`src/rtl/ddr_prog_dly_se_cfg_seq.sv`:
```
// ddr_prog_dly_se_cfg_seq: glitch-safe config sequencer for a single-ended
// programmable delay cell. Walks the code one LSB at a time while enabled,
// otherwise runs a disable / reload / re-enable sequence.
// Ports: i_clk, i_rst (sync, high); i_req/i_ctrl/i_gear/i_ena target request;
// o_ready (idle), o_ack (1-cycle done), o_prog_dly_cfg {gear, ena, code}.
module ddr_prog_dly_se_cfg_seq #(
  parameter int CTRL_W     = 6,
  parameter int GEAR_W     = 2,
  parameter int PWIDTH     = 9,
  parameter int SETTLE_CYC = 4
) (
  input  logic              i_clk,
  input  logic              i_rst,
  input  logic              i_req,
  input  logic [CTRL_W-1:0] i_ctrl,
  input  logic [GEAR_W-1:0] i_gear,
  input  logic              i_ena,
  output logic              o_ready,
  output logic              o_ack,
  output logic [PWIDTH-1:0] o_prog_dly_cfg
);

  if (PWIDTH != CTRL_W + 1 + GEAR_W) begin : g_bad_pwidth
    $error("PWIDTH must equal CTRL_W+1+GEAR_W");
  end
  if (SETTLE_CYC < 1 || SETTLE_CYC > 255) begin : g_bad_settle
    $error("SETTLE_CYC must be in 1..255");
  end

  typedef enum logic [2:0] {
    IDLE, WALK, WAIT, DIS, LOAD, EN, ACK
  } state_t;

  localparam logic [7:0] SETTLE_M1 = 8'(SETTLE_CYC - 1);
  localparam logic [CTRL_W-1:0] CODE_ONE = CTRL_W'(1);

  state_t st_q, st_d;
  logic [PWIDTH-1:0] cfg_q, cfg_d;
  logic [7:0] cnt_q, cnt_d;
  logic [CTRL_W-1:0] tcode_q, tcode;
  logic [GEAR_W-1:0] tgear_q, tgear;
  logic tena_q, tena;
  logic reload_q, reload_d;
  logic loaded_q, loaded_d;
  logic [CTRL_W-1:0] cur_code;
  logic [GEAR_W-1:0] cur_gear;
  logic cur_ena;
  logic idle, walk_ok, is_reload, ld, decide;

  assign cur_code = cfg_q[CTRL_W-1:0];
  assign cur_ena  = cfg_q[CTRL_W];
  assign cur_gear = cfg_q[PWIDTH-1:CTRL_W+1];

  // In IDLE the decision uses the live request; afterwards the latched one.
  assign idle  = (st_q == IDLE);
  assign tcode = idle ? i_ctrl : tcode_q;
  assign tgear = idle ? i_gear : tgear_q;
  assign tena  = idle ? i_ena : tena_q;

  assign walk_ok   = cur_ena & tena & (cur_gear == tgear);
  assign is_reload = idle ? ~walk_ok : reload_q;
  assign ld        = idle ? 1'b0 : loaded_q;

  // Each write state is the first settle cycle; WAIT covers the rest.
  always_comb begin
    st_d     = st_q;
    cfg_d    = cfg_q;
    cnt_d    = cnt_q;
    reload_d = reload_q;
    loaded_d = loaded_q;
    decide   = 1'b0;
    unique case (st_q)
      IDLE: decide = i_req;
      ACK:  st_d = IDLE;
      WALK, WAIT, DIS, LOAD, EN: begin
        if (cnt_q == 8'd0) begin
          decide = 1'b1;
        end else begin
          st_d  = WAIT;
          cnt_d = cnt_q - 8'd1;
        end
      end
      default: st_d = IDLE;
    endcase
    if (decide) begin
      cnt_d    = SETTLE_M1;
      reload_d = is_reload;
      loaded_d = ld;
      if (idle && cfg_q == {tgear, tena, tcode}) begin
        st_d  = ACK;
        cnt_d = 8'd0;
      end else if (!is_reload && cur_code == tcode) begin
        st_d  = ACK;
        cnt_d = 8'd0;
      end else if (!is_reload) begin
        st_d = WALK;
        cfg_d[CTRL_W-1:0] = (tcode > cur_code) ?
                            cur_code + CODE_ONE :
                            cur_code - CODE_ONE;
      end else if (!ld) begin
        if (cur_ena) begin
          st_d          = DIS;
          cfg_d[CTRL_W] = 1'b0;
        end else begin
          st_d     = LOAD;
          cfg_d    = {tgear, 1'b0, tcode};
          loaded_d = 1'b1;
        end
      end else if (tena && !cur_ena) begin
        st_d          = EN;
        cfg_d[CTRL_W] = 1'b1;
      end else begin
        st_d  = ACK;
        cnt_d = 8'd0;
      end
    end
  end

  always_ff @(posedge i_clk) begin
    if (i_rst) begin
      st_q     <= IDLE;
      cfg_q    <= '0;
      cnt_q    <= '0;
      reload_q <= 1'b0;
      loaded_q <= 1'b0;
      tcode_q  <= '0;
      tgear_q  <= '0;
      tena_q   <= 1'b0;
    end else begin
      st_q     <= st_d;
      cfg_q    <= cfg_d;
      cnt_q    <= cnt_d;
      reload_q <= reload_d;
      loaded_q <= loaded_d;
      if (idle && i_req) begin
        tcode_q <= i_ctrl;
        tgear_q <= i_gear;
        tena_q  <= i_ena;
      end
    end
  end

  assign o_ready        = idle;
  assign o_ack          = (st_q == ACK);
  assign o_prog_dly_cfg = cfg_q;

endmodule

```
`config.mk`:
```
export PLATFORM = ihp-sg13g2
export DESIGN_NAME = ddr_prog_dly_se_cfg_seq
export DESIGN_NICKNAME = d
export VERILOG_FILES = /design/src/rtl/ddr_prog_dly_se_cfg_seq.sv
export SDC_FILE = /design/constraint.sdc
export NUM_CORES = 1
export LEC_CHECK = 0
export BUFFER_PORTS_ARGS = -buffer_cell sg13g2_buf_2
export CORE_MARGIN = 20
export CORE_UTILIZATION = 61
export DETAILED_ROUTE_END_ITERATION = 10
export PLACE_DENSITY_LB_ADDON = 0.3
export SYNTH_ARGS = -nofsm -noshare
export SYNTH_HDL_FRONTEND = slang
export SYNTH_SLANG_ARGS = --single-unit
```
`constraint.sdc`:
```
create_clock -name i_clk -period 2.7 [get_ports i_clk]
set_input_delay 0.27 -clock i_clk [delete_from_list [all_inputs] [get_ports i_clk]]
set_output_delay 0.27 -clock i_clk [all_outputs]
set_load 0.02 [all_outputs]
```
Yosys cells after proc, flatten, opt, wreduce, memory -nomap -nowiden
Index checks and enable logic that the tools add are counted.
{ "classes": {"mux": 35, "n_addsub": 3, "bitwise": 7, "reduce_logical": 15, "n_eq_ne": 15, "n_lt_le_gt_ge": 1} }
{ "op_table": {"columns": ["op", "count"], "rows": [
  ["two-way mux 6 bit", 5],
  ["two-way mux 8 bit", 3],
  ["two-way mux 3 bit", 7],
  ["two-way mux 2 bit", 7],
  ["two-way mux 1 bit", 11],
  ["AND reduction 5 bit", 2],
  ["equality test 3 bit (second input constant)", 3],
  ["equality test 9 bit", 1],
  ["zero test 8 bit", 1],
  ["subtractor 8 x 1 -> 8 bit (second input constant)", 1],
  ["adder 6 x 1 -> 6 bit (second input constant)", 1],
  ["equality test 3 x 2 -> 1 bit (second input constant)", 2],
  ["equality test 6 bit", 1],
  ["greater-than comparator 6 bit", 1],
  ["inequality test 2 bit (second input constant)", 3],
  ["one-hot mux 3 bit (2 select lines)", 1],
  ["AND reduction 6 bit", 1],
  ["subtractor 6 x 1 -> 6 bit (second input constant)", 1],
  ["inverter 1 bit", 5],
  ["OR reduction 5 bit", 1],
  ["logical AND 1 bit", 4],
  ["inequality test 2 x 1 -> 1 bit (second input constant)", 2],
  ["AND reduction 2 bit", 2],
  ["equality test 3 x 1 -> 1 bit (second input constant)", 1],
  ["other kinds (7)", 9]
]} }
{ "totals": {"output_inout_bits": 11, "register_bits": 31, "word_cells": 86} }

Logic depth before layout (Yosys ltp)
Gate-level depths: netlist of the first run.
{ "logic_depth": {"depth_word": 11, "ltp_mapped": 12, "depth_no_buf": 10} }

Worst setup path after synthesis of the first run
Ideal clock, no wire load.
{ "synth_path": {"path_type": "register to register", "from": "register st_q[1]", "to": "register cfg_q[3] (netlist: o_prog_dly_cfg[3])", "arrival_ps": 1505, "path_stages_with_launch": 12, "required_ps": 2572, "setup_ps": 128, "period_less_slack_ps": 1633, "setup_slack_ps": 1067, "cell_sequence": "dfrbpq_1 or3_2 inv_4 mux2_1 nor2_1 o21ai_1 a221oi_1 buf_4 mux2_1 or3_1 a21o_1 o21ai_1"} }
{ "synth_between": {"elab_chain_cells": 10} }
{ "synth_rtl": {"columns": ["item", "line_no", "text"], "rows": [
  ["start, declared", "37", "state_t st_q, st_d;"],
  ["start signal, assigned", "130", "st_q <= st_d;"],
  ["zero test 3 bit", "55, 72", null],
  ["two-way mux 2 bit or two-way mux 1 bit (tied branches)", "57, 58", null],
  ["equality test 2 bit or bitwise AND 1 bit (tied branches)", "60", "assign walk_ok = cur_ena & tena & (cur_gear == tgear);"],
  ["bitwise AND 1 bit", "60", null],
  ["inverter 1 bit", "61", "assign is_reload = idle ? ~walk_ok : reload_q;"],
  ["two-way mux 1 bit", "61", null],
  ["zero test 1 bit", null, null],
  ["logical AND 1 bit", "92", "end else if (!is_reload && cur_code == tcode) begin"],
  ["inverter 1 bit (no source line)", null, null],
  ["AND reduction 5 bit (no source line)", null, null],
  ["end signal, assigned", "131", "cfg_q <= cfg_d;"],
  ["end, declared", "38", "logic [PWIDTH-1:0] cfg_q, cfg_d;"]
]} }
Several ways; a longest one is shown, not always the timed one. The select of a mux whose other input is x is not followed.
A chain may end at the register's enable or synchronous reset.

Worst setup path in the final report of the first run
Same ends and word-level chain as after synthesis.

==> flow_metrics.tcl, run 1 <==
set metrics [dict create \
    cp.required_ns 2.78 \
    ys_seq_elements 31 \
    drv_cap 0 \
    fanout_violations 0 \
    clock_tree.root_cell "buf_4" \
    arrival_ns 2.24 \
    place_congestion 0.504 \
    multiInputGateArea_sq_um 2120 \
    synth_top_area_share 0.395 \
    utilization 0.734 \
    post_cts_resized 0 \
    cts_setup_buffers 0 \
    gr-total-overflow 0 \
    holdBufCountCts 0 \
    crit_fanout 8 \
    clock_sinks 31 \
    finClkSkew_ns 0.00480 \
    drtIter0Drc 124 \
    synth_most_common_cell "nand2_1" \
    fmax_mhz 464 \
    fin_setup_tns_ns 0 \
    finalCritPeriodShare 0.798 \
    drt_first_pass_iters 4 \
    synthCells 264 \
    synth_cell_type_count 37 \
    cts_tree "done" \
    syn_avg_cell_area_sq_um 14.5 \
    dpl.hpwl_microns 5530 \
    io_buffers 22 \
    final-instance-count-excl-fill 331 \
    drive_gt1_frac 0.124 \
    die_height_microns 119 \
    metal2Wirelength_microns 3670 \
    viasPerCell 5.89 \
    slew_headroom 0.812 \
    fp-row-count 20 \
    wire_per_inst_microns 21.0 \
    htree_levels 3 \
    yosys-top-cells-count "nand2_1 (39), dfrbpq_1 (31), a21oi_1 (26)" \
    vias 1951 \
    tightest_slew_ns 0.472 \
    final.setup.worst_slack_ns 0.546 \
    yosysSeqAreaShare 0.395 \
    clock_path_buffers 2 \
    wl_metal4_microns 259 \
    finalMaxSlewViolations 0 \
    dpl.cell_count 321 \
    n_antenna_cell 0 \
    seqCellArea_sq_um 1520 \
    highest_layer "Metal4" \
    taps 0 \
    postPlaceCellArea_sq_um 4230 \
    fill_cells 294 \
    synth_area_leaders "dfrbpq_1 (40%), nand2_1 (7.4%), a21oi_1 (6.1%), mux2_1 (5.7%), o21ai_1 (5.4%)" \
    period_needed_ns 2.15 \
    grt_first_pass_wirelength_microns 11200 \
    rsz0062_at_grt "no" \
    ir_worst_vdd_mv 6.15 \
    drc 0 \
    yosysWarnings 1 \
    crit_type "reg2reg" \
    path_clk_slew_ns 0.04 \
    cp-end-kind "flop" \
    synth_top_cell_by_area "dfrbpq_1" \
    worstSetupStartpointType "flop" \
    drt.antenna.violating_nets 0 \
    antenna_found_initial 0 \
    grt_usage 0.0702 \
    leakage_nw 117 \
    syn-cell-area_sq_um 3840 \
    synth_ff_type "dfrbpq_1" \
    die_width_microns 119 \
    first_global_vias 1924 \
    hold_class "in2reg" \
    wl_microns 6950 \
    nNetsFinal 344 \
    grt_max_degree 9 \
    clk_latency_ns 0.22 \
    wl_metal3_microns 3030 \
    status "finished clean" \
    dp_slack_ns 0.571 \
    cts_buffers 9 \
    syn2layout_area_growth_pct 13.7 \
    core_region_area_sq_um 5950 \
    num_io_pins 23 \
    dieArea_sq_um 14200 \
    start_util 0.645 \
    hold_viol_final 0 \
    fin_area_sq_um 4370 \
    finalSetupViolCount 0 \
    p_per_area_nw_per_um2 470 \
]
[final timing paths]
| kind | start | cells after the start | to | slack [ns] |
|---|---|---|---|---|
| max reg2reg | st_q[1]$_SDFFE_PP0P_ | 11 | o_prog_dly_cfg[3]$_SDFFE_PP0P_ | 0.55 |
| min reg2reg | cnt_q[7]$_SDFFE_PP0P_ | 1 | cnt_q[7]$_SDFFE_PP0P_ | 0.30 |
| min | i_ctrl[0] | 3 | tcode_q[0]$_SDFFE_PP0P_ | 0.23 |
| max | st_q[1]$_SDFFE_PP0P_ | 11 | o_prog_dly_cfg[3]$_SDFFE_PP0P_ | 0.55 |
[worst max-delay path: stages (launching register included)]
cell	delay, ns
dfrbpq_1	0.19
or3_2	0.24
inv_4	0.05
buf_1	0.19
mux2_2	0.25
nand2_1	0.05
o21ai_1	0.07
a221oi_1	0.43
mux2_1	0.26
or3_1	0.14
a21o_1	0.11
o21ai_1	0.04
[cells by family after synthesis]
group | count (synthesis) | share of synthesized area
AO/OA/AOI/OAI | 66 | 0.173
XOR/XNOR | 10 | 0.0378
buffers and inverters | 19 | 0.0501
flip-flops | 31 | 0.395
multiplexers | 13 | 0.0619
other | 1 | 0.00189
AND/OR/NAND/NOR | 124 | 0.280
[stage by stage]
stage	hold WS, ns	power [mW]
3_5_place_dp	0.293	1.82
5_1_grt	0.229	2.19
4_1_cts	0.220	2.05
6_report	0.229	2.05
2_1_floorplan	0.271	1.67
3_3_place_gp	0.284	1.79
[cells in the final DEF, fill, tap and decap left out, types with 2 or more instances in the layout]
cell type,n
xnor2_1,6
dfrbpq_1,31
tiehi,31
and2_1,4
buf_4,9
nor3_1,3
a21oi_2,2
or3_1,2
nor2_1,23
buf_1,14
nand3_1,4
xor2_1,4
nor2b_1,22
and3_1,4
buf_2,22
nand4_1,3
mux2_1,12
a21oi_1,26
o21ai_1,23
inv_1,9
nand2b_1,8
a22oi_1,6
a221oi_1,5
or2_1,2
nand2_1,39
nor4_1,5
a21o_1,3
[metal layers]
layer | track usage | vias to the layer above
Metal5 | 0 | -
Metal4 | 0.00102 | 0
Metal3 | 0.106 | 43
Metal2 | 0.184 | 871
Metal1 | - | 1037
[cell type report]
type / instances / area share
Sequential cell: 31 / 0.348
Clock buffer: 9 / 0.0299
Timing Repair Buffer: 36 / 0.0690
Clock inverter: 1 / 0.00125
Inverter: 10 / 0.0141
Tie cell: 31 / 0.0515
Multi-Input combinational cell: 213 / 0.486
[power breakdown]
part | switching (mW) | internal, mW
Clock | 0.106 | 0.123
Sequential | 0.0658 | 0.804
Combinational | 0.551 | 0.404
[state kept, by name, summed over array words and instances, names as in the netlist]
| register | count |
|---|---|
| tgear_q | 2 |
| reload_q | 1 |
| tena_q | 1 |
| loaded_q | 1 |
| st_q | 3 |
| tcode_q | 6 |
| o_prog_dly_cfg | 9 |
| cnt_q | 8 |
Note: power is estimated with default switching activity, not from simulation.
==> run 2, diff against run 1 <==
Settings changed: CORE_UTILIZATION 61 to 60.
Clock period 2.7 ns to 2.2 ns, I/O delays scaled along.
==> run 2 against run 1 <==
Net effect: combinational power up 26%; clock power up 23%; count of clock-buffer cells in the layout unchanged; first-iteration DRC count up 27%; core utilization down 0.37 points; power up 24%; critical endpoint is now o_prog_dly_cfg[0]$_SDFFE_PP0P_; highest routed layer unchanged.
==> flow_metrics.tcl, run 2 (synthesized netlist as in run 1, its figures left out) <==
set metrics [dict create \
    postPlaceCellArea_sq_um 4250 \
    taps 0 \
    antenna_found_initial 0 \
    drc 0 \
    p_per_area_nw_per_um2 580 \
    cts_tree "done" \
    vias 2009 \
    grt_max_degree 9 \
    holdWs_ns 0.193 \
    critical-path-max-stage-delay_ns 0.25 \
    p_total_mw 2.55 \
    crit_type "reg2reg" \
    leakage_nw 119 \
    num_io_pins 23 \
    viasPerCell 6.00 \
    io_buffers 22 \
    fanout_violations 0 \
    dpl.hpwl_microns 5610 \
    period_needed_ns 1.98 \
    n_antenna_cell 0 \
    final_cell_mix "nand2_1 (39), dfrbpq_1 (31), tiehi (31), a21oi_1 (26)" \
    fin_area_sq_um 4400 \
    final_common_cell "nand2_1" \
    syn2layout_area_growth_pct 14.5 \
    clock_path_buffers 2 \
    clock_sinks 31 \
    final.setup.worst_slack_ns 0.219 \
    die_height_microns 120 \
    clock_tree.root_cell "buf_4" \
    largest_register_ffs 9 \
    dieArea_sq_um 14400 \
    cp.required_ns 2.28 \
    post_cts_resized 0 \
    drt_first_pass_iters 4 \
    finalSetupViolCount 0 \
    crit_fanout 8 \
    die_width_microns 120 \
    drv_cap 0 \
    fmax_mhz 505 \
    worstSetupStartpointType "flop" \
    tightest_slew_ns 0.313 \
    cp-end-kind "flop" \
    wl_microns 7060 \
    cts_buffers 9 \
    cp_common_cell "buf_1" \
    finalMaxSlewViolations 0 \
    clk_latency_ns 0.22 \
    nNetsFinal 348 \
    grt_first_pass_wirelength_microns 11600 \
    finClkSkew_ns 0.00572 \
    path_clk_slew_ns 0.04 \
    hold_class "in2reg" \
    place_congestion 0.492 \
    slowest_stage "nor4_2" \
    dp_slack_ns 0.134 \
    arrival_ns 2.06 \
    fill_cells 304 \
    drt.antenna.violating_nets 0 \
    fp-row-count 20 \
    ir_worst_vdd_mv 4.12 \
    slew_headroom 0.875 \
    status "finished clean" \
    drtIter0Drc 157 \
    gr-total-overflow 0 \
    fin_setup_tns_ns 0 \
    hold_viol_final 0 \
    grt_usage 0.0720 \
    htree_levels 3 \
    finalCritPeriodShare 0.900 \
    rsz0062_at_grt "no" \
    core_region_area_sq_um 6020 \
    start_util 0.638 \
    first_global_vias 1972 \
    drive_gt1_frac 0.125 \
    worstPathCellList "or3_2 > inv_4 > buf_1 > buf_1 > o21ai_1 > nand4_1 > nor4_2 > a21oi_2 > and2_1 > buf_1 > o21ai_1 > a221oi_1" \
    wire_per_inst_microns 21.1 \
]
==> run 2: cell types whose count changed in the layout (fill, tap and decap cells not counted), sizes merged <==
cell,before,now
buf,45,49
==> run 2: stage by stage <==
| stage | std cells | util |
|---|---|---|
| 3_5_place_dp | 324 | 0.706 |
| 5_1_grt | 335 | 0.730 |
| 6_report | 335 | 0.730 |
| 4_1_cts | 334 | 0.728 |
| 3_3_place_gp | 324 | 0.706 |
| 2_1_floorplan | 294 | - |
==> run 2: final cells by class <==
type                            instances  area, sq um  area share
Sequential cell                        31         1520       0.345
Clock inverter                          1         5.44     0.00124
Tie cell                               31          225      0.0512
Inverter                               10         61.7      0.0140
Clock buffer                            9          131      0.0297
Timing Repair Buffer                   40          332      0.0755
Multi-Input combinational cell        213         2120       0.483
==> run 2: power breakdown <==
group / switching, mW / internal (mW)
clock: 0.132 / 0.151
combinational: 0.689 / 0.509
sequential: 0.0839 / 0.987
==> run 2: metal layers <==
| layer | wire length [microns] | share of wire | global-route usage | vias up |
|---|---|---|---|---|
| Metal2 | 3630 | 0.51 | 0.190 | 908 |
| Metal4 | 268 | 0.038 | 0 | 0 |
| Metal3 | 3160 | 0.45 | 0.109 | 51 |
| Metal1 | - | - | - | 1050 |
| Metal5 | 0 | 0 | 0 | - |
==> run 2: worst max-delay path: cells and delay by family, from the launching register on <==
family                 cells  cell delay, ns
and+or+nand+nor            4            0.73
DFF                        1            0.20
AOI/OAI and AO/OA          4            0.43
buffers and inverters      4            0.47
==> run 2: final timing paths <==
check                                         to                    start  cells past startpoint  slack, ns
hold / removal           tcode_q[1]$_SDFFE_PP0P_                i_ctrl[1]                      3       0.19
hold reg to reg          tcode_q[0]$_SDFFE_PP0P_  tcode_q[0]$_SDFFE_PP0P_                      2       0.30
setup reg to reg  o_prog_dly_cfg[0]$_SDFFE_PP0P_     st_q[0]$_SDFFE_PP0P_                     12       0.22
setup / recovery  o_prog_dly_cfg[0]$_SDFFE_PP0P_     st_q[0]$_SDFFE_PP0P_                     12       0.22
==> run 2: repair_timing <==
action	CTS	global route
endpoints found under the setup margin	0	2
hold buffers	0	0
setup buffers	0	1
==> run 3, diff against run 2 <==
Settings changed: CORE_UTILIZATION 60 to 61.
Clock period 2.2 ns to 2.6 ns, I/O delays scaled along.
==> run 3 against run 2 <==
Net effect: first-iteration DRC count down 37%; non-clock buffer count down 4; hold slack better by 0.028 ns; core utilization up 0.37 points; combinational power down 17%; power down 16%; design area down 0.70%; highest routed layer unchanged; clock power down 16%.
==> flow_metrics.tcl, run 3 (synthesized netlist as in run 1, its figures left out) <==
set metrics [dict create \
    grt_max_degree 9 \
    drt_first_pass_iters 4 \
    largest_register_ffs 9 \
    grt_first_pass_wirelength_microns 11400 \
    core_region_area_sq_um 5950 \
    fmax_mhz 461 \
    rsz0062_at_grt "no" \
    die_width_microns 119 \
    post_cts_resized 0 \
    fanout_violations 0 \
    start_util 0.645 \
    drive_gt1_frac 0.124 \
    dpl.cell_count 321 \
    finalMaxSlewViolations 0 \
    leakage_nw 116 \
    hold_depth 3 \
    cp.required_ns 2.69 \
    place_congestion 0.505 \
    clock_path_buffers 2 \
    p_per_area_nw_per_um2 488 \
    p_total_mw 2.13 \
    wl_microns 6940 \
    cts_tree "done" \
    finalCritPeriodShare 0.835 \
    finalSetupViolCount 0 \
    min_to "tcode_q[1]$_SDFFE_PP0P_" \
    finClkSkew_ns 0.00335 \
    min_from "i_ctrl[1]" \
    fin_setup_tns_ns 0 \
    final-instance-count-excl-fill 331 \
    ir_worst_vdd_mv 7.01 \
    dpl.hpwl_microns 5580 \
    status "finished clean" \
    hold_class "in2reg" \
    taps 0 \
    clk_latency_ns 0.22 \
    grt_usage 0.0722 \
    clock_tree.root_cell "buf_4" \
    vias 2000 \
    drc 0 \
    io_buffers 22 \
    holdBufCountCts 0 \
    tightest_slew_ns 0.483 \
    htree_levels 3 \
    num_io_pins 23 \
    gr-total-overflow 0 \
    viasPerCell 6.04 \
    path_clk_slew_ns 0.04 \
    antenna_found_initial 0 \
    arrival_ns 2.26 \
    syn2layout_area_growth_pct 13.7 \
    first_global_vias 1941 \
    final_common_cell "nand2_1" \
    cts_setup_buffers 0 \
    crit_type "reg2reg" \
    period_needed_ns 2.17 \
    worstRegToRegCells 11 \
    hold_viol_final 0 \
    slew_headroom 0.807 \
    cts_buffers 9 \
    final_cell_mix "nand2_1 (39), dfrbpq_1 (31), tiehi (31), a21oi_1 (26)" \
    cp-end-kind "flop" \
    drv_cap 0 \
    drtIter0Drc 99 \
    r2r_slack_ns 0.43 \
    drt.antenna.violating_nets 0 \
    dieArea_sq_um 14200 \
    die_height_microns 119 \
    wire_per_inst_microns 21.0 \
    clock_sinks 31 \
    crit_fanout 8 \
    nNetsFinal 344 \
    worstReg2RegStart "st_q[0]$_SDFFE_PP0P_" \
    fp-row-count 20 \
    r2r-end "o_prog_dly_cfg[3]$_SDFFE_PP0P_" \
    n_antenna_cell 0 \
    worstSetupStartpointType "flop" \
]
## run 3: worst max path at each step
stage	from	endpoint	slack, ns	cells past startpoint
after detailed placement	st_q[1]$_SDFFE_PP0P_	o_prog_dly_cfg[3]$_SDFFE_PP0P_	0.46	11
final	st_q[0]$_SDFFE_PP0P_	o_prog_dly_cfg[3]$_SDFFE_PP0P_	0.43	11
after CTS	st_q[0]$_SDFFE_PP0P_	o_prog_dly_cfg[3]$_SDFFE_PP0P_	0.44	11
after floorplan	st_q[1]$_SDFFE_PP0P_	o_prog_dly_cfg[3]$_SDFFE_PP0P_	0.97	11
after global routing	st_q[0]$_SDFFE_PP0P_	o_prog_dly_cfg[3]$_SDFFE_PP0P_	0.27	11
after global placement	st_q[1]$_SDFFE_PP0P_	o_prog_dly_cfg[3]$_SDFFE_PP0P_	0.55	11
## run 3: final cells by class
type	count	area (sq um)
Sequential cell	31	1520
Multi-Input combinational cell	213	2120
Clock buffer	9	131
Tie cell	31	225
Clock inverter	1	5.44
Fill cell	302	1590
Timing Repair Buffer	36	301
Inverter	10	61.7
## run 3: through the flow
step / setup slack [ns] / instance area, sq um / hold WS, ns / utilization
after floorplan: 0.967 / 4060 / 0.271 / -
after global placement: 0.545 / 4230 / 0.282 / 0.711
after detailed placement: 0.459 / 4230 / 0.288 / 0.711
after CTS: 0.440 / 4370 / 0.214 / 0.734
after global routing: 0.267 / 4370 / 0.207 / 0.734
final: 0.428 / 4370 / 0.221 / 0.734
## run 3: worst max-delay path: stages, from the launching register on
cell	delay, ns
dfrbpq_1	0.19
or3_2	0.24
inv_4	0.05
buf_1	0.19
mux2_2	0.25
nand2_1	0.05
o21ai_1	0.08
a221oi_1	0.44
mux2_1	0.27
or3_1	0.13
a21o_1	0.11
o21ai_1	0.04
## run 3: where the power goes
group / internal (mW) / switching, mW / total [mW]
logic: 0.419 / 0.571 / 0.990
registers: 0.835 / 0.0708 / 0.906
clock network: 0.127 / 0.108 / 0.236
total: 1.38 / 0.750 / 2.13
## run 3: routing by layer
layer,wire (microns),GRT usage
Metal2,3480,0.192
Metal3,3090,0.107
Metal5,0,0
Metal4,366,0.000681
